===== src/rtl/fp_pkg.sv =====
// Shared types and constants for the pipelined IEEE-754 adder/subtractor.
// Default field widths, flag bit positions, qNaN builder, unpacked operand.
package fp_pkg;

    localparam int EXP_W_D = 8;
    localparam int MAN_W_D = 23;

    localparam int FLG_INV = 3;
    localparam int FLG_OVF = 2;
    localparam int FLG_UDF = 1;
    localparam int FLG_INX = 0;

    // Sized by the package defaults; the adder's parameters follow them.
    typedef struct packed {
        logic               sign;
        logic [EXP_W_D-1:0] exp;
        logic [MAN_W_D:0]   sig;
        logic               is_zero;
        logic               is_inf;
        logic               is_nan;
        logic               is_snan;
    } fp_unp_t;

    // Canonical quiet NaN {0, all-ones, 1, zeros}, right-aligned.
    function automatic logic [63:0] qnan_bits(input int ew, input int mw);
        logic [63:0] v;
        v = '0;
        for (int i = 0; i < ew; i++) v[mw+i] = 1'b1;
        v[mw-1] = 1'b1;
        return v;
    endfunction

endpackage


===== src/rtl/fp_lzc.sv =====
// Leading-zero counter: number of zeros above the most significant one.
// Ports: data_i (WIDTH bits), cnt_o (WIDTH when data_i is all zero).
module fp_lzc #(
    parameter int  WIDTH = 27,
    localparam int CW    = $clog2(WIDTH + 1)
) (
    input  logic [WIDTH-1:0] data_i,
    output logic [CW-1:0]    cnt_o
);

    // Ascending scan: the last (highest) set bit wins.
    always_comb begin
        cnt_o = CW'(WIDTH);
        for (int i = 0; i < WIDTH; i++) begin
            if (data_i[i]) cnt_o = CW'(WIDTH - 1 - i);
        end
    end

endmodule


===== src/rtl/fp_addsub_pipe.sv =====
// Three-stage floating-point add/subtract, RNE rounding, DAZ/FTZ.
// Ports: clk, rst_n, in_valid/in_ready, a, b, op, out_valid/out_ready, result, flags.
module fp_addsub_pipe
    import fp_pkg::*;
#(
    parameter int  EXP_W = EXP_W_D,
    parameter int  MAN_W = MAN_W_D,
    localparam int W     = 1 + EXP_W + MAN_W
) (
    input  logic         clk,
    input  logic         rst_n,
    input  logic         in_valid,
    output logic         in_ready,
    input  logic [W-1:0] a,
    input  logic [W-1:0] b,
    input  logic         op,
    output logic         out_valid,
    input  logic         out_ready,
    output logic [W-1:0] result,
    output logic [3:0]   flags
);

    localparam int SW = MAN_W + 4;
    localparam int DW = $clog2(SW + 1);
    localparam int LW = $clog2(SW + 1);
    localparam logic [W-1:0] QNAN = W'(qnan_bits(EXP_W, MAN_W));
    localparam logic [EXP_W-1:0] EMAX = '1;
    localparam logic [EXP_W:0] E1 = (EXP_W + 1)'(1);

    typedef struct packed {
        logic             sign;
        logic [EXP_W-1:0] exp;
        logic             sub;
        logic [SW-1:0]    xs;
        logic [SW-1:0]    ys;
        logic             spec;
        logic [W-1:0]     spec_res;
        logic [3:0]       spec_flg;
    } s1_t;

    typedef struct packed {
        logic             sign;
        logic [EXP_W-1:0] exp;
        logic [SW:0]      sum;
        logic             spec;
        logic [W-1:0]     spec_res;
        logic [3:0]       spec_flg;
    } s2_t;

    function automatic fp_unp_t unpack(input logic [W-1:0] v);
        fp_unp_t          u;
        logic [EXP_W-1:0] e;
        logic [MAN_W-1:0] m;
        e         = v[W-2 -: EXP_W];
        m         = v[MAN_W-1:0];
        u.sign    = v[W-1];
        u.is_zero = (e == '0);
        u.is_inf  = (&e) && (m == '0);
        u.is_nan  = (&e) && (m != '0);
        u.is_snan = u.is_nan && !m[MAN_W-1];
        u.exp     = u.is_zero ? '0 : e;
        u.sig     = u.is_zero ? '0 : {1'b1, m};
        return u;
    endfunction

    logic en;
    logic v1_q, v2_q, out_valid_q;
    logic [W-1:0] result_q, result_d;
    logic [3:0] flags_q, flags_d;
    s1_t s1_d, s1_q;
    s2_t s2_d, s2_q;

    assign en        = !out_valid_q || out_ready;
    assign in_ready  = en;
    assign out_valid = out_valid_q;
    assign result    = result_q;
    assign flags     = flags_q;

    // S1: unpack, order by magnitude, align the smaller operand
    fp_unp_t ua, ub;
    logic swap;
    logic [EXP_W-1:0] ye, dexp;
    logic [MAN_W:0] ysig;
    logic [DW-1:0] dcl;
    logic [SW-1:0] yfull, ysh, mask;
    logic lost;

    always_comb begin
        ua      = unpack(a);
        ub      = unpack(b);
        ub.sign = b[W-1] ^ op;
        swap    = {ub.exp, ub.sig} > {ua.exp, ua.sig};

        s1_d      = '0;
        s1_d.sign = swap ? ub.sign : ua.sign;
        s1_d.exp  = swap ? ub.exp : ua.exp;
        s1_d.sub  = ua.sign ^ ub.sign;
        s1_d.xs   = {(swap ? ub.sig : ua.sig), 3'b000};
        ye        = swap ? ua.exp : ub.exp;
        ysig      = swap ? ua.sig : ub.sig;

        dexp = s1_d.exp - ye;
        if (32'(dexp) >= 32'(SW)) dcl = DW'(SW);
        else dcl = DW'(dexp);

        // Shifted-out bits collapse into the sticky position.
        yfull   = {ysig, 3'b000};
        mask    = (SW'(1) << dcl) - SW'(1);
        lost    = |(yfull & mask);
        ysh     = yfull >> dcl;
        s1_d.ys = {ysh[SW-1:1], ysh[0] | lost};

        s1_d.spec = ua.is_nan | ub.is_nan | ua.is_inf | ub.is_inf
                  | (ua.is_zero & ub.is_zero);
        if (ua.is_nan || ub.is_nan) begin
            s1_d.spec_res          = QNAN;
            s1_d.spec_flg[FLG_INV] = ua.is_snan | ub.is_snan;
        end else if (ua.is_inf && ub.is_inf && (ua.sign != ub.sign)) begin
            s1_d.spec_res          = QNAN;
            s1_d.spec_flg[FLG_INV] = 1'b1;
        end else if (ua.is_inf || ub.is_inf) begin
            s1_d.spec_res = {(ua.is_inf ? ua.sign : ub.sign), EMAX, MAN_W'(0)};
        end else begin
            // Only (-0)+(-0) keeps a negative zero.
            s1_d.spec_res = {ua.sign & ub.sign, (W - 1)'(0)};
        end
    end

    // S2: magnitude add or subtract; X >= Y so no negative result
    always_comb begin
        s2_d          = '0;
        s2_d.sign     = s1_q.sign;
        s2_d.exp      = s1_q.exp;
        s2_d.spec     = s1_q.spec;
        s2_d.spec_res = s1_q.spec_res;
        s2_d.spec_flg = s1_q.spec_flg;
        if (s1_q.sub) s2_d.sum = {1'b0, s1_q.xs} - {1'b0, s1_q.ys};
        else s2_d.sum = {1'b0, s1_q.xs} + {1'b0, s1_q.ys};
    end

    // S3: normalise, round to nearest even, pack
    logic [LW-1:0] lz;
    logic [EXP_W:0] lzx, emx, sh, e, e2;
    logic [SW-1:0] m;
    logic [MAN_W+1:0] mr;
    logic up, inx;

    fp_lzc #(.WIDTH(SW)) u_lzc (
        .data_i(s2_q.sum[SW-1:0]),
        .cnt_o (lz)
    );

    always_comb begin
        lzx = (EXP_W + 1)'(lz);
        emx = {1'b0, s2_q.exp} - E1;
        // Never shift below exponent 1; what remains is subnormal.
        sh  = (lzx < emx) ? lzx : emx;
        if (s2_q.sum[SW]) begin
            m = {s2_q.sum[SW:2], |s2_q.sum[1:0]};
            e = {1'b0, s2_q.exp} + E1;
        end else begin
            m = s2_q.sum[SW-1:0] << sh;
            e = {1'b0, s2_q.exp} - sh;
        end
        up  = m[2] & (m[1] | m[0] | m[3]);
        mr  = {1'b0, m[SW-1:3]} + (MAN_W + 2)'(up);
        e2  = mr[MAN_W+1] ? e + E1 : e;
        inx = |m[2:0];

        result_d = '0;
        flags_d  = '0;
        if (s2_q.spec) begin
            result_d = s2_q.spec_res;
            flags_d  = s2_q.spec_flg;
        end else if (s2_q.sum == '0) begin
            result_d = '0;
        end else if (!(mr[MAN_W+1] | mr[MAN_W])) begin
            result_d         = {s2_q.sign, (W - 1)'(0)};
            flags_d[FLG_UDF] = 1'b1;
            flags_d[FLG_INX] = 1'b1;
        end else if (e2 >= {1'b0, EMAX}) begin
            result_d         = {s2_q.sign, EMAX, MAN_W'(0)};
            flags_d[FLG_OVF] = 1'b1;
            flags_d[FLG_INX] = 1'b1;
        end else begin
            result_d         = {s2_q.sign, e2[EXP_W-1:0], mr[MAN_W-1:0]};
            flags_d[FLG_INX] = inx;
        end
    end

    always_ff @(posedge clk) begin
        if (en) begin
            s1_q <= s1_d;
            s2_q <= s2_d;
        end
    end

    always_ff @(posedge clk or negedge rst_n) begin
        if (!rst_n) begin
            v1_q        <= 1'b0;
            v2_q        <= 1'b0;
            out_valid_q <= 1'b0;
            result_q    <= '0;
            flags_q     <= '0;
        end else if (en) begin
            v1_q        <= in_valid;
            v2_q        <= v1_q;
            out_valid_q <= v2_q;
            if (v2_q) begin
                result_q <= result_d;
                flags_q  <= flags_d;
            end
        end
    end

endmodule


===== config.mk =====
export PLATFORM = ihp-sg13g2
export DESIGN_NAME = fp_addsub_pipe
export DESIGN_NICKNAME = d
export VERILOG_FILES = /design/src/rtl/fp_pkg.sv /design/src/rtl/fp_lzc.sv /design/src/rtl/fp_addsub_pipe.sv
export SDC_FILE = /design/constraint.sdc
export NUM_CORES = 1
export LEC_CHECK = 0
export BUFFER_PORTS_ARGS = -buffer_cell sg13g2_buf_2
export CELL_PAD_IN_SITES_DETAIL_PLACEMENT = 2
export CELL_PAD_IN_SITES_GLOBAL_PLACEMENT = 2
export CORE_MARGIN = 20
export CORE_UTILIZATION = 35
export DETAILED_ROUTE_END_ITERATION = 8
export PLACE_DENSITY_LB_ADDON = 0.1
export SLEW_MARGIN = 25
export SYNTH_ARGS = -nofsm -noshare
export SYNTH_HDL_FRONTEND = slang
export SYNTH_SLANG_ARGS = --single-unit

===== constraint.sdc =====
create_clock -name clk -period 4.55 [get_ports clk]
set_input_delay 0.2275 -clock clk [delete_from_list [all_inputs] [get_ports clk]]
set_output_delay 0.2275 -clock clk [all_outputs]
set_load 0.005 [all_outputs]

===== ihp-sg13g2_excerpts/config.mk =====
# Excerpt of ihp-sg13g2/config.mk
# A value set with ?= is a default, which the design's own settings replace.
export DONT_USE_CELLS += \
sg13g2_lgcp_1 \
sg13g2_sighold \
sg13g2_slgcp_1 \
sg13g2_dfrbp_2
export IO_PLACER_V ?= Metal2
export IO_PLACER_H ?= Metal3
export CORE_MARGIN ?= 17.5
export PLACE_DENSITY ?= 0.65
export MIN_ROUTING_LAYER    ?= Metal2
export MAX_ROUTING_LAYER    ?= Metal5

===== ihp-sg13g2_excerpts/tech.lef =====
# Excerpt of ihp-sg13g2/lef/sg13g2_tech.lef
LAYER Metal2
  TYPE ROUTING ;
  DIRECTION VERTICAL ;
  PITCH 0.48 ;
  WIDTH 0.20 ;
END Metal2
LAYER Metal3
  TYPE ROUTING ;
  DIRECTION HORIZONTAL ;
  PITCH 0.42 ;
  WIDTH 0.20 ;
END Metal3
LAYER Metal4
  TYPE ROUTING ;
  DIRECTION VERTICAL ;
  PITCH 0.48 ;
  WIDTH 0.20 ;
END Metal4
LAYER Metal5
  TYPE ROUTING ;
  DIRECTION HORIZONTAL ;
  PITCH 0.42 ;
  WIDTH 0.20 ;
END Metal5
# Excerpt of ihp-sg13g2/lef/sg13g2_stdcell.lef
SITE CoreSite
  CLASS CORE ;
  SIZE 0.48 BY 3.78 ;
END CoreSite

===== ihp-sg13g2_excerpts/setRC.tcl =====
# Excerpt of ihp-sg13g2/setRC.tcl
# kohm/um and pF/um, for estimates until the routed wires are extracted.
set_layer_rc -layer Metal2 -resistance 2.53519E-03 -capacitance 1.69121E-04
set_layer_rc -layer Metal3 -resistance 1.54329E-03 -capacitance 1.82832E-04
set_layer_rc -layer Metal4 -resistance 6.31424E-04 -capacitance 1.66454E-04
set_layer_rc -layer Metal5 -resistance 6.84051E-04 -capacitance 8.57431E-05
set_wire_rc -signal -resistance 2.07259E-03 -capacitance 1.73072E-04
set_wire_rc -clock -resistance 2.48603E-03 -capacitance 1.44812E-04

===== ihp-sg13g2_excerpts/cells.lib =====
/* Excerpt of the cell library that the flow read, with its values unchanged. It holds, for a
   selection of cell families, the type with the most instances after synthesis (run 1). It also
   covers part of the worst setup path after layout (run 1). Some of that path's arcs have their
   delay table, in full. Where several tables fit an arc's edges, the slowest sets its delay; tables
   that set no delay on this path are left out. Further tables are examples, with their first few
   index points only. Everything else is left out. */
/* ihp-sg13g2/lib/sg13g2_stdcell_typ_1p20V_25C.lib */
library (sg13g2_stdcell_typ_1p20V_25C) {
  delay_model : table_lookup;
  capacitive_load_unit (1,pf);
  leakage_power_unit : "1pW";
  time_unit : "1ns";
  voltage_unit : "1V";
  input_threshold_pct_fall : 50;
  input_threshold_pct_rise : 50;
  nom_temperature : 25;
  nom_voltage : 1.2;
  output_threshold_pct_fall : 50;
  output_threshold_pct_rise : 50;
  slew_lower_threshold_pct_fall : 20;
  slew_lower_threshold_pct_rise : 20;
  slew_upper_threshold_pct_fall : 80;
  slew_upper_threshold_pct_rise : 80;
  operating_conditions (sg13g2_stdcell_typ_1p20V_25C) {
    process : 1;
    temperature : 25;
    voltage : 1.2;
  }
  power_lut_template (POWER_7x7ds1) {
    variable_1 : input_transition_time;
    variable_2 : total_output_net_capacitance;
  }
  lu_table_template (TIMING_DELAY_7x7ds1) {
    variable_1 : input_net_transition;
    variable_2 : total_output_net_capacitance;
  }
  cell (sg13g2_a221oi_1) {
    area : 14.5152;
    pin (Y) {
      direction : "output";
      function : "!((A1*A2)+(B1*B2)+C1)";
      timing () {
        related_pin : "B1";
        timing_sense : negative_unate;
        timing_type : combinational;
        when : "(A1 * !A2 * B2 * !C1)";
        cell_fall (TIMING_DELAY_7x7ds1) {
          index_1 ("0.0186, 0.0966, 0.174, 0.3294, 0.6408, 1.263, 2.5074");
          index_2 ("0.001, 0.0234, 0.039, 0.0648, 0.108, 0.18, 0.3");
          values ( \
            "0.0456987, 0.140543, 0.204977, 0.311165, 0.488858, 0.783945, 1.27583", \
            "0.0772352, 0.182867, 0.247744, 0.354006, 0.531577, 0.826971, 1.31864", \
            "0.0973099, 0.22022, 0.288454, 0.39594, 0.573366, 0.868583, 1.36089", \
            "0.125271, 0.279726, 0.35872, 0.474954, 0.656384, 0.951571, 1.4426", \
            "0.164035, 0.369101, 0.468489, 0.607673, 0.810948, 1.11896, 1.61198", \
            "0.214233, 0.495308, 0.626451, 0.807252, 1.05676, 1.41303, 1.94152", \
            "0.276867, 0.662791, 0.844992, 1.08689, 1.41815, 1.86809, 2.49803" \
          );
        }
      }
    }
    pin (A1) {
      direction : "input";
      capacitance : 0.00296655;
      rise_capacitance : 0.00294125;
      fall_capacitance : 0.00299185;
    }
    pin (A2) {
      direction : "input";
      capacitance : 0.00300247;
      rise_capacitance : 0.00305076;
      fall_capacitance : 0.00295419;
    }
    pin (B1) {
      direction : "input";
      capacitance : 0.00292453;
      rise_capacitance : 0.00291621;
      fall_capacitance : 0.00293285;
    }
    pin (B2) {
      direction : "input";
      capacitance : 0.00302059;
      rise_capacitance : 0.00308525;
      fall_capacitance : 0.00295594;
    }
    pin (C1) {
      direction : "input";
      capacitance : 0.0028559;
      rise_capacitance : 0.00293337;
      fall_capacitance : 0.00277843;
    }
  }
  cell (sg13g2_buf_1) {
    area : 7.2576;
    cell_leakage_power : 110.317;
    pin (X) {
      direction : "output";
      function : "A";
    }
    pin (A) {
      direction : "input";
      capacitance : 0.00226339;
      rise_capacitance : 0.00229273;
      fall_capacitance : 0.00223405;
    }
  }
  cell (sg13g2_nand2_1) {
    area : 7.2576;
    cell_leakage_power : 81.2456;
    pin (Y) {
      direction : "output";
      function : "!(A*B)";
    }
    pin (A) {
      direction : "input";
      capacitance : 0.00288593;
      rise_capacitance : 0.00292764;
      fall_capacitance : 0.00284422;
    }
    pin (B) {
      direction : "input";
      capacitance : 0.00297812;
      rise_capacitance : 0.00309603;
      fall_capacitance : 0.0028602;
    }
  }
  cell (sg13g2_o21ai_1) {
    area : 9.072;
    cell_leakage_power : 126.64;
    pin (Y) {
      direction : "output";
      function : "!((A1+A2)*B1)";
      timing () {
        related_pin : "B1";
        timing_sense : negative_unate;
        timing_type : combinational;
        when : "(!A1 * A2)";
        cell_rise (TIMING_DELAY_7x7ds1) {
          index_1 ("0.0186, 0.0966, 0.174, 0.3294, 0.6408, 1.263, 2.5074");
          index_2 ("0.001, 0.0234, 0.039, 0.0648, 0.108, 0.18, 0.3");
          values ( \
            "0.0262113, 0.103863, 0.156151, 0.242507, 0.386914, 0.627693, 1.0289", \
            "0.049992, 0.147256, 0.200681, 0.287231, 0.43188, 0.672791, 1.0747", \
            "0.0625123, 0.18345, 0.241251, 0.329751, 0.474512, 0.715363, 1.11694", \
            "0.0802571, 0.241576, 0.311932, 0.411152, 0.56194, 0.803997, 1.20556", \
            "0.103777, 0.328262, 0.421662, 0.547293, 0.722422, 0.979961, 1.38616", \
            "0.13537, 0.446501, 0.576663, 0.744918, 0.972709, 1.28196, 1.72688", \
            "0.176977, 0.604649, 0.788552, 1.02673, 1.33513, 1.7471, 2.29607" \
          );
        }
      }
      internal_power () {
        related_pin : "B1";
        rise_power (POWER_7x7ds1) {
          index_1 ("0.0186, 0.0966, 0.174");
          index_2 ("0.001, 0.0234, 0.039");
          values ( \
            "0.00172614, 0.00224959, 0.00224182", \
            "0.00156982, 0.00200902, 0.00204874", \
            "0.00172095, 0.00186158, 0.00200056" \
          );
        }
      }
    }
    pin (A1) {
      direction : "input";
      capacitance : 0.00337155;
      rise_capacitance : 0.00346418;
      fall_capacitance : 0.00327892;
    }
    pin (A2) {
      direction : "input";
      capacitance : 0.0033406;
      rise_capacitance : 0.00352754;
      fall_capacitance : 0.00315366;
    }
    pin (B1) {
      direction : "input";
      capacitance : 0.00320963;
      rise_capacitance : 0.00329962;
      fall_capacitance : 0.00311964;
    }
  }
}

# --- Word level (Yosys, flattened, before mapping) ---
# Cells that the tools add are included.
totals:
  out_inout_bits: 38
  register_bits: 205
classes:
  n_reduce_logical: 28
  n_lt_le_gt_ge: 4
  n_shift: 3
  n_eq_ne: 1
  bitwise: 15
  n_mux: 58
  n_addsub: 9
ops:
  columns: ["operator", "n"]
  rows:
  - ["two-way mux 24 bit", 4]
  - ["two-way mux 32 bit", 3]
  - ["two-way mux 5 bit", 17]
  - ["two-way mux 31 bit", 2]
  - ["logical NOT 23 bit", 2]
  - ["nonzero test 23 bit", 2]
  - ["greater-than comparator 32 bit", 1]
  - ["two-way mux 4 bit", 8]
  - ["two-way mux 8 bit", 4]
  - ["adder 27 x 27 -> 28 bit", 1]
  - ["logical NOT 28 bit", 1]
  - ["two-way mux 28 bit", 1]
  - ["subtractor 27 x 27 -> 28 bit", 1]
  - ["bitwise AND 27 bit", 1]
  - ["two-way mux 27 bit", 1]
  - ["two-way mux 9 bit", 3]
  - ["OR reduction 27 bit", 1]
  - ["<< shifter 1 x 5 -> 27 bit, first input constant", 1]
  - ["<< shifter 27 x 9 -> 27 bit", 1]
  - ["right shift 27 x 5 -> 27 bit", 1]
  - ["subtractor 27 x 2 -> 27 bit, second input constant", 1]
  - ["adder 24 x 1 -> 25 bit", 1]
  - ["logical NOT 8 bit", 2]
  - ["AND reduction 8 bit", 2]
  - ["21 further kinds", 56]

# --- Logic depth before layout (Yosys ltp) ---
# Gate-level depths: netlist (run 1).
depth:
  ltp_word: 41
  ltp_mapped: 33
  mapped_depth_nobuf: 19

# --- Cells and area by module ---
# From an unflattened synthesis (run 1), not the netlist that was laid out.
hier_totals:
  cells_unflattened: 2441
  hier_area_um2: 31175.1
by_module_without_submodules:
  columns: ["mod", "n_inst", "seq_area_each_um2", "area_each_um2", "cells_each"]
  rows:
  - ["fp_addsub_pipe", 1, 7201.4, 30632.6, 2383]
  - ["fp_lzc", 1, 0.0, 542.5, 58]

# --- Worst setup path before layout (run 1) ---
# OpenSTA, ideal clock, no wires.
synth_path:
  kind: "flip-flop to flip-flop"
  startpoint: "register s2_q[60] (netlist name)"
  endpoint: "register result_q[0] (netlist: result[0])"
  t_required_ns: 4.429
  synth_period_minus_slack_ns: 3.746
  path_stages_with_launch: 32
  path_buffers: 12
  path_slack_ns: 0.804
  setup_time_ns: 0.121
  arrival_time_ns: 3.625
  path_cell_list: "dfrbpq_1 -> buf_16 -> or4_1 -> buf_1 -> nor4_1 -> a221oi_1 -> a21o_1 -> and3_2 -> buf_8 -> a221oi_1 -> buf_4 -> buf_8 -> o21ai_1 -> buf_4 -> a221oi_1 -> nor3_1 -> a221oi_1 -> nand4_1 -> nor4_2 -> buf_8 -> and4_1 -> buf_8 -> and2_2 -> buf_8 -> nor2b_2 -> or4_1 -> o21ai_1 -> buf_4 -> nand2b_2 -> buf_8 -> buf_16 -> o21ai_1"
synth_between:
  elab_chain_len: 18
synth_lines:
  columns: ["item", "line_no", "text"]
  rows:
  - ["start, declared", "fp_addsub_pipe.sv:71", "s2_t s2_d, s2_q;"]
  - ["start signal, assigned", "fp_addsub_pipe.sv:194", "s2_q <= s2_d;"]
  - ["two-way mux 5 bit (4 in a row)", "fp_lzc.sv:15", "if (data_i[i]) cnt_o = CW'(WIDTH - 1 - i);"]
  - ["< comparator 5 x 9 -> 1 bit", "fp_addsub_pipe.sv:157", "sh = (lzx < emx) ? lzx : emx;"]
  - ["two-way mux 9 bit", "fp_addsub_pipe.sv:157", null]
  - ["<< shifter 27 x 9 -> 27 bit", "fp_addsub_pipe.sv:162", "m = s2_q.sum[SW-1:0] << sh;"]
  - ["two-way mux 27 bit", "fp_addsub_pipe.sv:158", "if (s2_q.sum[SW]) begin"]
  - ["bitwise OR 1 bit (2 in a row)", "fp_addsub_pipe.sv:165", "up = m[2] & (m[1] | m[0] | m[3]);"]
  - ["bitwise AND 1 bit", "fp_addsub_pipe.sv:165", null]
  - ["adder 24 x 1 -> 25 bit", "fp_addsub_pipe.sv:166", "mr = {1'b0, m[SW-1:3]} + (MAN_W + 2)'(up);"]
  - ["two-way mux 9 bit", "fp_addsub_pipe.sv:167", "e2 = mr[MAN_W+1] ? e + E1 : e;"]
  - ["greater-or-equal comparator 9 x 8 -> 1 bit", "fp_addsub_pipe.sv:181", "end else if (e2 >= {1'b0, EMAX}) begin"]
  - ["two-way mux 31 bit", "fp_addsub_pipe.sv:181", null]
  - ["two-way mux 31 bit", "fp_addsub_pipe.sv:177", "end else if (!(mr[MAN_W+1] | mr[MAN_W])) begin"]
  - ["two-way mux 32 bit (*)", "fp_addsub_pipe.sv:175", "end else if (s2_q.sum == '0) begin"]
  - ["two-way mux 32 bit (*)", "fp_addsub_pipe.sv:172", "if (s2_q.spec) begin"]
  - ["end signal, assigned", "fp_addsub_pipe.sv:210", "result_q <= result_d;"]
  - ["end, declared", "fp_addsub_pipe.sv:68", "logic [W-1:0] result_q, result_d;"]
# Every way passes the cells marked *; elsewhere a longest branch is shown, timed or not.
# A chain may end at the register's enable or synchronous reset.

# --- Worst setup path after layout (run 1) ---
layout_path:
  startpoint: "register s2_q[60] (netlist name)"
  endpoint: "register result_q[11] (netlist: result[11])"
# The elaborated chain is that of the path after synthesis.

# --- Cells and area after synthesis (run 1), for the excerpt's cell types ---
synth_cell_usage:
  columns: ["lib_cell", "n", "area_um2"]
  rows:
  - ["o21ai_1", 279, 2531.1]
  - ["nand2_1", 251, 1821.7]
  - ["buf_1", 245, 1778.1]
  - ["a221oi_1", 89, 1291.9]
  - ["other types (37)", 1677, 24032.9]
  - ["total", 2541, 31455.6]

# --- Slew, load and delay along the final worst setup path (run 1) ---
# With extracted wires. A load is pins plus wire; the timer also models wire resistance, so a delay can differ from the table's value at that load.
layout_launch:
  kind: "flip-flop to flip-flop"
  launch_clk_at_ns: 0.2952
layout_arcs:
  columns: ["lib_cell", "pins", "edges", "input_wire_delay_ns", "input_slew_ns", "fanout", "load_cap_pF", "arc_delay_ns"]
  rows:
  - ["dfrbpq_1", "CLK->Q", "rise->fall", 0.0000, 0.0200, 5, 0.0382, 0.2424]
  - ["nor4_2", "A->Y", "fall->rise", 0.0004, 0.1221, 4, 0.0310, 0.3226]
  - ["nand2_2", "A->Y", "rise->fall", 0.0004, 0.3080, 5, 0.0314, 0.1936]
  - ["a21o_1", "B1->X", "fall->fall", 0.0006, 0.1584, 2, 0.0128, 0.1763]
  - ["o21ai_1", "A2->Y", "fall->rise", 0.0002, 0.0574, 2, 0.0091, 0.1316]
  - ["buf_2", "A->X", "rise->rise", 0.0001, 0.1246, 5, 0.0247, 0.1390]
  - ["a221oi_1", "B1->Y", "rise->fall", 0.0007, 0.0624, 2, 0.0123, 0.1143]
  - ["o21ai_1", "B1->Y", "fall->rise", 0.0002, 0.1141, 1, 0.0038, 0.0659]
  - ["buf_2", "A->X", "rise->rise", 0.0000, 0.0854, 4, 0.0263, 0.1270]
  - ["buf_2", "A->X", "rise->rise", 0.0008, 0.0644, 8, 0.0430, 0.1427]
  - ["nand3_1", "C->Y", "rise->fall", 0.0004, 0.0966, 3, 0.0236, 0.2249]
  - ["a221oi_1", "B1->Y", "fall->rise", 0.0003, 0.2443, 1, 0.0052, 0.1958]
  - ["a221oi_1", "C1->Y", "rise->fall", 0.0000, 0.1434, 2, 0.0095, 0.0911]
  - ["a221oi_1", "B2->Y", "fall->rise", 0.0000, 0.1086, 1, 0.0206, 0.3163]
  - ["buf_2", "A->X", "rise->rise", 0.0007, 0.3135, 2, 0.0103, 0.1647]
  - ["nand4_1", "D->Y", "rise->fall", 0.0002, 0.0440, 1, 0.0096, 0.1599]
  - ["nor4_2", "B->Y", "fall->rise", 0.0001, 0.1462, 3, 0.0171, 0.2403]
  - ["buf_1", "A->X", "rise->rise", 0.0004, 0.2002, 6, 0.0319, 0.1996]
  - ["nand4_1", "D->Y", "rise->fall", 0.0002, 0.1364, 1, 0.0046, 0.1478]
  - ["o21ai_1", "A2->Y", "fall->rise", 0.0000, 0.0960, 2, 0.0099, 0.1527]
  - ["nor2b_1", "B_N->Y", "rise->rise", 0.0002, 0.1350, 2, 0.0063, 0.1472]
  - ["nor2b_1", "B_N->Y", "rise->rise", 0.0000, 0.0776, 2, 0.0091, 0.1447]
  - ["nand2b_2", "B->Y", "rise->fall", 0.0000, 0.1093, 4, 0.0350, 0.1434]
  - ["buf_8", "A->X", "fall->fall", 0.0003, 0.1272, 7, 0.0351, 0.1222]
  - ["o21ai_1", "A1->Y", "fall->rise", 0.0004, 0.0316, 1, 0.0048, 0.0979]
layout_capture:
  arrival_time_ns: 4.5058
  t_required_ns: 4.7264
  path_slack_ns: 0.2206

==> results of run 1 <==
==> registers in the layout (all words and copies together), names as in the netlist <==
signal,count
flags,4
out_valid,1
v1_q,1
v2_q,1
s2_q,42
result,32
s1_q,66
==> stage by stage <==
stage | power, W | hold slack [ps]
2_1_floorplan | 0.004781 | 261.3
3_3_place_gp | 0.005808 | 273.4
3_5_place_dp | 0.005919 | 278.2
4_1_cts | 0.008111 | 54.05
5_1_grt | 0.008585 | 42.02
6_report | 0.008109 | 120.9
==> power breakdown <==
group	total, W	switching [W]	internal [W]
logic	0.00339	0.00210	0.00129
clock network	0.00216	0.000591	0.00157
registers	0.00256	0.000272	0.00229
total	0.00811	0.00296	0.00514
==> worst max-delay path, stage by stage, from the launching register on <==
cell	delay, ps
dfrbpq_1	240
nor4_2	320
nand2_2	190
a21o_1	180
o21ai_1	130
buf_2	140
a221oi_1	110
o21ai_1	70
buf_2	130
buf_2	140
nand3_1	220
a221oi_1	200
a221oi_1	90
a221oi_1	320
buf_2	160
nand4_1	160
nor4_2	240
buf_1	200
nand4_1	150
o21ai_1	150
nor2b_1	150
nor2b_1	140
nand2b_2	140
buf_8	120
o21ai_1	100
==> synth_stat cells, types with 8 or more instances <==
cell      count
nor3_1       86
nand4_1      48
nor2_1      230
or4_1        19
mux2_1      112
buf_8        17
buf_1       245
and4_1       11
or3_1        10
or2_1        34
buf_4        34
inv_1       125
a22oi_1      66
nand2_1     251
nor4_2        8
a221oi_1     89
nor4_1       45
buf_2        54
and3_1       13
nand3b_1     10
a21oi_1     188
xor2_1       29
o21ai_1     279
dfrbpq_1    147
and2_1       46
nand3_1      76
nor2b_1      47
nand2b_1     53
mux4_1       26
xnor2_1      69
a21o_1       51
==> final timing paths <==
kind	from	end	slack (ps)	depth (start not counted)
hold reg to reg	result[17]$_DFFE_PN0P_	result[17]$_DFFE_PN0P_	280	2
min in group asynchronous	rst_n	result[14]$_DFFE_PN0P_	150	1
setup reg to reg	s2_q[60]$_DFFE_PP_	result[11]$_DFFE_PN0P_	220	24
setup / recovery	s2_q[60]$_DFFE_PP_	result[11]$_DFFE_PN0P_	220	24
hold / removal	in_valid	v1_q$_DFFE_PN0P_	120	2
max in group asynchronous	rst_n	out_valid$_DFFE_PN0P_	3620	4
==> area by class of cell <==
cell class | instances | share of cell area [%]
clock buffers | 49 | 6.318
clock inverters | 13 | 0.2011
inverters | 125 | 1.934
multi-input cells | 1914 | 57.52
flip-flops and latches | 147 | 20.47
tie cells | 108 | 2.228
repair buffers | 483 | 11.33
==> cell families (layout without fill, tap and decap cells) <==
group,after synthesis,after routing,share of synthesized area (%)
DFF,147,147,22.89
muxes,138,138,9.610
buffers and inverters,479,670,12.79
xor gates and xnor gates,98,98,4.522
AOI/OAI and AO/OA,678,678,22.14
and+or+nand+nor,1000,1000,28.02
other,1,108,0.02307
==> repair_timing <==
item	in CTS	in global routing
hold buffers	0	0
setup buffers	0	19
setup endpoints to repair	0	37
endpoints found under the hold margin	0	0
resized for setup	0	5
==> layout by cell type, fill, tap and decap left out, types with 53 or more instances in the layout <==
cell      instances
a221oi_1         89
o21ai_1         279
nor3_1           86
a22oi_1          66
nand2_1         250
buf_2           147
nand3_1          76
buf_1           318
inv_1           138
xnor2_1          69
a21oi_1         188
mux2_1          112
tiehi           108
nor2_1          228
dfrbpq_1        147
nand2b_1         53
==> metal layers <==
metal	up-vias	global-route usage, %	wire length [um]
Metal1	9453	-	-
Metal2	9485	30.10	55880
Metal3	652	15.96	40670
Metal4	11	0.7362	5701
Metal5	-	0	65
==> impl_metrics.env, run 1 <==
export IMPL_powerDensity_nw_per_um2=230.5
export IMPL_grt_pass1_vias=20121
export IMPL_area_delta_synth_final_pct=11.84
export IMPL_drive_gt1_share_pct=8.595
export IMPL_vias=19601
export IMPL_tightest_slew_ps=532.9
export IMPL_core_rowCount=78
export IMPL_final_area_um2=35180
export IMPL_die_x_um=339.8
export IMPL_dp_slack_ps=-15.70
export IMPL_fin_crit_ps=4329
export IMPL_grt_max_degree=17
export IMPL_die_area_um2=115500
export IMPL_place_gp_congestion=0.5418
export IMPL_yosysTopAreaCell="dfrbpq_1"
export IMPL_routedWlPerCell_um=36.04
export IMPL_dpl_cell_count=2758
export IMPL_max_freq_mhz=231.0
export IMPL_cts_root_buffer="buf_16"
export IMPL_netlist_area_leader_share_pct=22.89
export IMPL_maxCapViolCount=0
export IMPL_grt_pass1_wl_um=152500
export IMPL_hp_class="primary input to flop"
export IMPL_wirelength_um=102300
export IMPL_place_hpwl_um=85720
export IMPL_critical_path_max_fanout=8
export IMPL_cts_buffer_depth=3
export IMPL_diodes=0
export IMPL_cts_tree="built"
export IMPL_final_antenna_net_count=0
export IMPL_path_class="flop to flop"
export IMPL_layout_nets=2897
export IMPL_hold_viol=0
export IMPL_port_buffers=106
export IMPL_synthesis_area_um2=31460
export IMPL_endpoint_kind="flop"
export IMPL_slew_headroom_pct=78.75
export IMPL_core_area_um2=88310
export IMPL_ys_warn_count=1
export IMPL_dr_pass1_iters=4
export IMPL_drc=0
export IMPL_clk_latency_ps=310
export IMPL_worstSetupStartpointType="flop"
export IMPL_initial_core_util_pct=35.62
export IMPL_p_leak_nw=3404
export IMPL_worst_ir_drop_vdd_mv=4.908
export IMPL_cts_made_buffers=49
export IMPL_ys_types=41
export IMPL_setup_slack_ps=220.6
export IMPL_grt_use_total_pct=11.31
export IMPL_die_y_um=339.8
export IMPL_worstPathRequired_ps=4730
export IMPL_final_util_pct=39.84
export IMPL_overflow=0
export IMPL_clk_pin_slew_worst_paths_ps=20
export IMPL_fin_setup_tns_ps=0
export IMPL_synthFlopType="dfrbpq_1"
export IMPL_violations="fanout limit"
export IMPL_ios=107
export IMPL_finalCritPeriodShare_pct=95.15
export IMPL_seqCellArea_um2=7201
export IMPL_antenna_found_initial=0
export IMPL_setup_viol=0
export IMPL_n_fill_cell=6288
export IMPL_drv_fanout=1
export IMPL_ys_seq_area_share_pct=22.89
export IMPL_slew_violations=0
export IMPL_synthTopCellsByArea="dfrbpq_1 (23%), o21ai_1 (8.0%), mux2_1 (6.5%)"
export IMPL_synth_cells=2541
export IMPL_clkSinkCount=147
export IMPL_synth_seq_cells=147
export IMPL_routed_via_density=6.904
export IMPL_multi_input_area_um2=20240
export IMPL_place_area_um2=32700
export IMPL_h_tree_depth=5
export IMPL_finClkSkew_ps=20.52
export IMPL_drt_iter0_drc=1428
export IMPL_nWellTaps=0
export IMPL_crit_arrival_ps=4510
export IMPL_syn_avg_cell_area_um2=12.38
export IMPL_status="finished, violations left"
export IMPL_final_cell_count_no_fill=2839
(Power assumes the default switching activity.)
==> inputs of run 2 (changes only) <==
CTS_BUF_LIST = sg13g2_buf_2 sg13g2_buf_4 sg13g2_buf_8   (was not set)
==> run 2 against run 1 <==
  * The run still ends with fanout limit unresolved
  * Sequential share of layout area is 0.64 points higher
  * Hold slack worse by 24 ps
  * Final cell count stayed put
  * First-iteration DRC count down 0.42%
  * Critical path type unchanged
  * Via count rose by 0.18%
==> impl_metrics.env, run 2 (synthesized netlist as in run 1, its figures left out) <==
export IMPL_cts_hold_fix_buffers=0
export IMPL_routedWlPerCell_um=35.85
export IMPL_violations="fanout limit"
export IMPL_grt_use_total_pct=11.23
export IMPL_nWellTaps=0
export IMPL_path_common_cell="a21oi_1"
export IMPL_dr_pass1_iters=5
export IMPL_hold_viol=0
export IMPL_final_antenna_net_count=0
export IMPL_final_common_cell="buf_1"
export IMPL_largest_register="s1_q"
export IMPL_critical_path_max_fanout=8
export IMPL_finalCritPeriodShare_pct=94.77
export IMPL_max_stage_delay_ps=310
export IMPL_p_leak_nw=3433
export IMPL_cts_tree="built"
export IMPL_status="finished, violations left"
export IMPL_r2r_start="s2_q[45]$_DFFE_PP_"
export IMPL_setup_viol=0
export IMPL_path_class="flop to flop"
export IMPL_endpoint_kind="flop"
export IMPL_cts_root_buffer="buf_8"
export IMPL_port_buffers=106
export IMPL_seqCellArea_um2=7201
export IMPL_grt_pass1_vias=20095
export IMPL_hold_depth=2
export IMPL_clk_pin_slew_worst_paths_ps=20
export IMPL_worstSetupStartpointType="flop"
export IMPL_grt_max_degree=17
export IMPL_worstPathRequired_ps=4760
export IMPL_slew_violations=0
export IMPL_tightest_slew_ps=532.3
export IMPL_clk_latency_ps=340
export IMPL_worst_ir_drop_vdd_mv=4.544
export IMPL_wirelength_um=101800
export IMPL_cts_made_buffers=49
export IMPL_crit_arrival_ps=4520
export IMPL_maxCapViolCount=0
export IMPL_setup_slack_ps=237.8
export IMPL_drc=0
export IMPL_clkSinkCount=147
export IMPL_drv_fanout=1
export IMPL_drt_iter0_drc=1422
export IMPL_largest_reg_flops=66
export IMPL_ios=107
export IMPL_multi_input_area_um2=20240
export IMPL_place_hpwl_um=85720
export IMPL_final_util_pct=38.63
export IMPL_dp_slack_ps=-15.70
export IMPL_timing_rr_end="result[11]$_DFFE_PN0P_"
export IMPL_overflow=0
export IMPL_max_freq_mhz=231.9
export IMPL_area_delta_synth_final_pct=8.444
export IMPL_r2r_slack_ps=240
export IMPL_layout_nets=2897
export IMPL_fin_crit_ps=4312
export IMPL_die_area_um2=115500
export IMPL_cts_buffer_depth=3
export IMPL_n_fill_cell=6385
export IMPL_holdPathEnd="v1_q$_DFFE_PN0P_"
export IMPL_antenna_found_initial=0
export IMPL_h_tree_depth=5
export IMPL_min_from="in_valid"
export IMPL_vias=19636
export IMPL_hp_class="primary input to flop"
export IMPL_initial_core_util_pct=35.62
export IMPL_fin_setup_tns_ps=0
export IMPL_finClkSkew_ps=11.82
export IMPL_crit_slowest_cell="a221oi_1"
export IMPL_core_rowCount=78
export IMPL_routed_via_density=6.917
export IMPL_final_cell_mix="buf_1 (318), o21ai_1 (279), nand2_1 (250)"
export IMPL_die_x_um=339.8
export IMPL_powerDensity_nw_per_um2=210.6
export IMPL_drive_gt1_share_pct=8.595
export IMPL_slew_headroom_pct=78.77
export IMPL_place_gp_congestion=0.5418
export IMPL_grt_pass1_wl_um=151600
export IMPL_diodes=0
export IMPL_r2r_worst_path_cells=25
export IMPL_holdWs_ps=97.25
export IMPL_die_y_um=339.8
export IMPL_core_area_um2=88310
## run 2: routing by layer
layer   share of wire, %  routed length, um  track usage, %
Metal4               5.7               5845          0.7617
Metal5             0.094                 96               0
Metal3                40              40520           15.89
Metal2                54              55300           29.80
## run 2: area by class of cell
cell class,instances,area share [%]
Inverter,125,1.994
Clock inverter,13,0.2074
Sequential cell,147,21.11
Clock buffer,49,3.388
Tie cell,108,2.298
Timing Repair Buffer,483,11.68
Multi-Input combinational cell,1914,59.32
## run 2: worst max path at each step
stage,startpoint,endpoint,slack (ps),cells after the start
2_1_floorplan,s2_q[60]$_DFFE_PP_,result[0]$_DFFE_PN0P_,800,31
3_3_place_gp,b[24],s1_q[37]$_DFFE_PP_,170,24
3_5_place_dp,b[24],s1_q[37]$_DFFE_PP_,-20,24
4_1_cts,s2_q[41]$_DFFE_PP_,result[14]$_DFFE_PN0P_,90,23
5_1_grt,s2_q[48]$_DFFE_PP_,result[11]$_DFFE_PN0P_,-40,24
6_report,s2_q[45]$_DFFE_PP_,result[11]$_DFFE_PN0P_,240,25
## run 2: what timing repair did
| action | CTS | global route |
|---|---|---|
| resized for setup | 0 | 6 |
| setup endpoints to repair | 0 | 36 |
| setup buffers | 0 | 19 |
## run 2: report_power, final
part	switching (W)	internal, W
combinational	0.00209	0.00129
sequential	0.000270	0.00228
clock	0.000450	0.000796
## run 2: through the flow
| step | std cells | cell area [um2] | total power [W] |
|---|---|---|---|
| final | 2839 | 34110 | 0.007184 |
| after global routing | 2839 | 34110 | 0.007664 |
| after CTS | 2820 | 33930 | 0.007195 |
| after detailed placement | 2758 | 32700 | 0.005919 |
| after global placement | 2758 | 32700 | 0.005808 |
| after floorplan | 2648 | 32230 | 0.004781 |
## run 2: worst max-delay path: cells and delay by family, from the launching register on
kind / cells / cell delay (ps)
simple gates: 8 / 1530
compound gates: 9 / 1370
xor+xnor: 1 / 110
flops: 1 / 190
buf+inv: 7 / 970
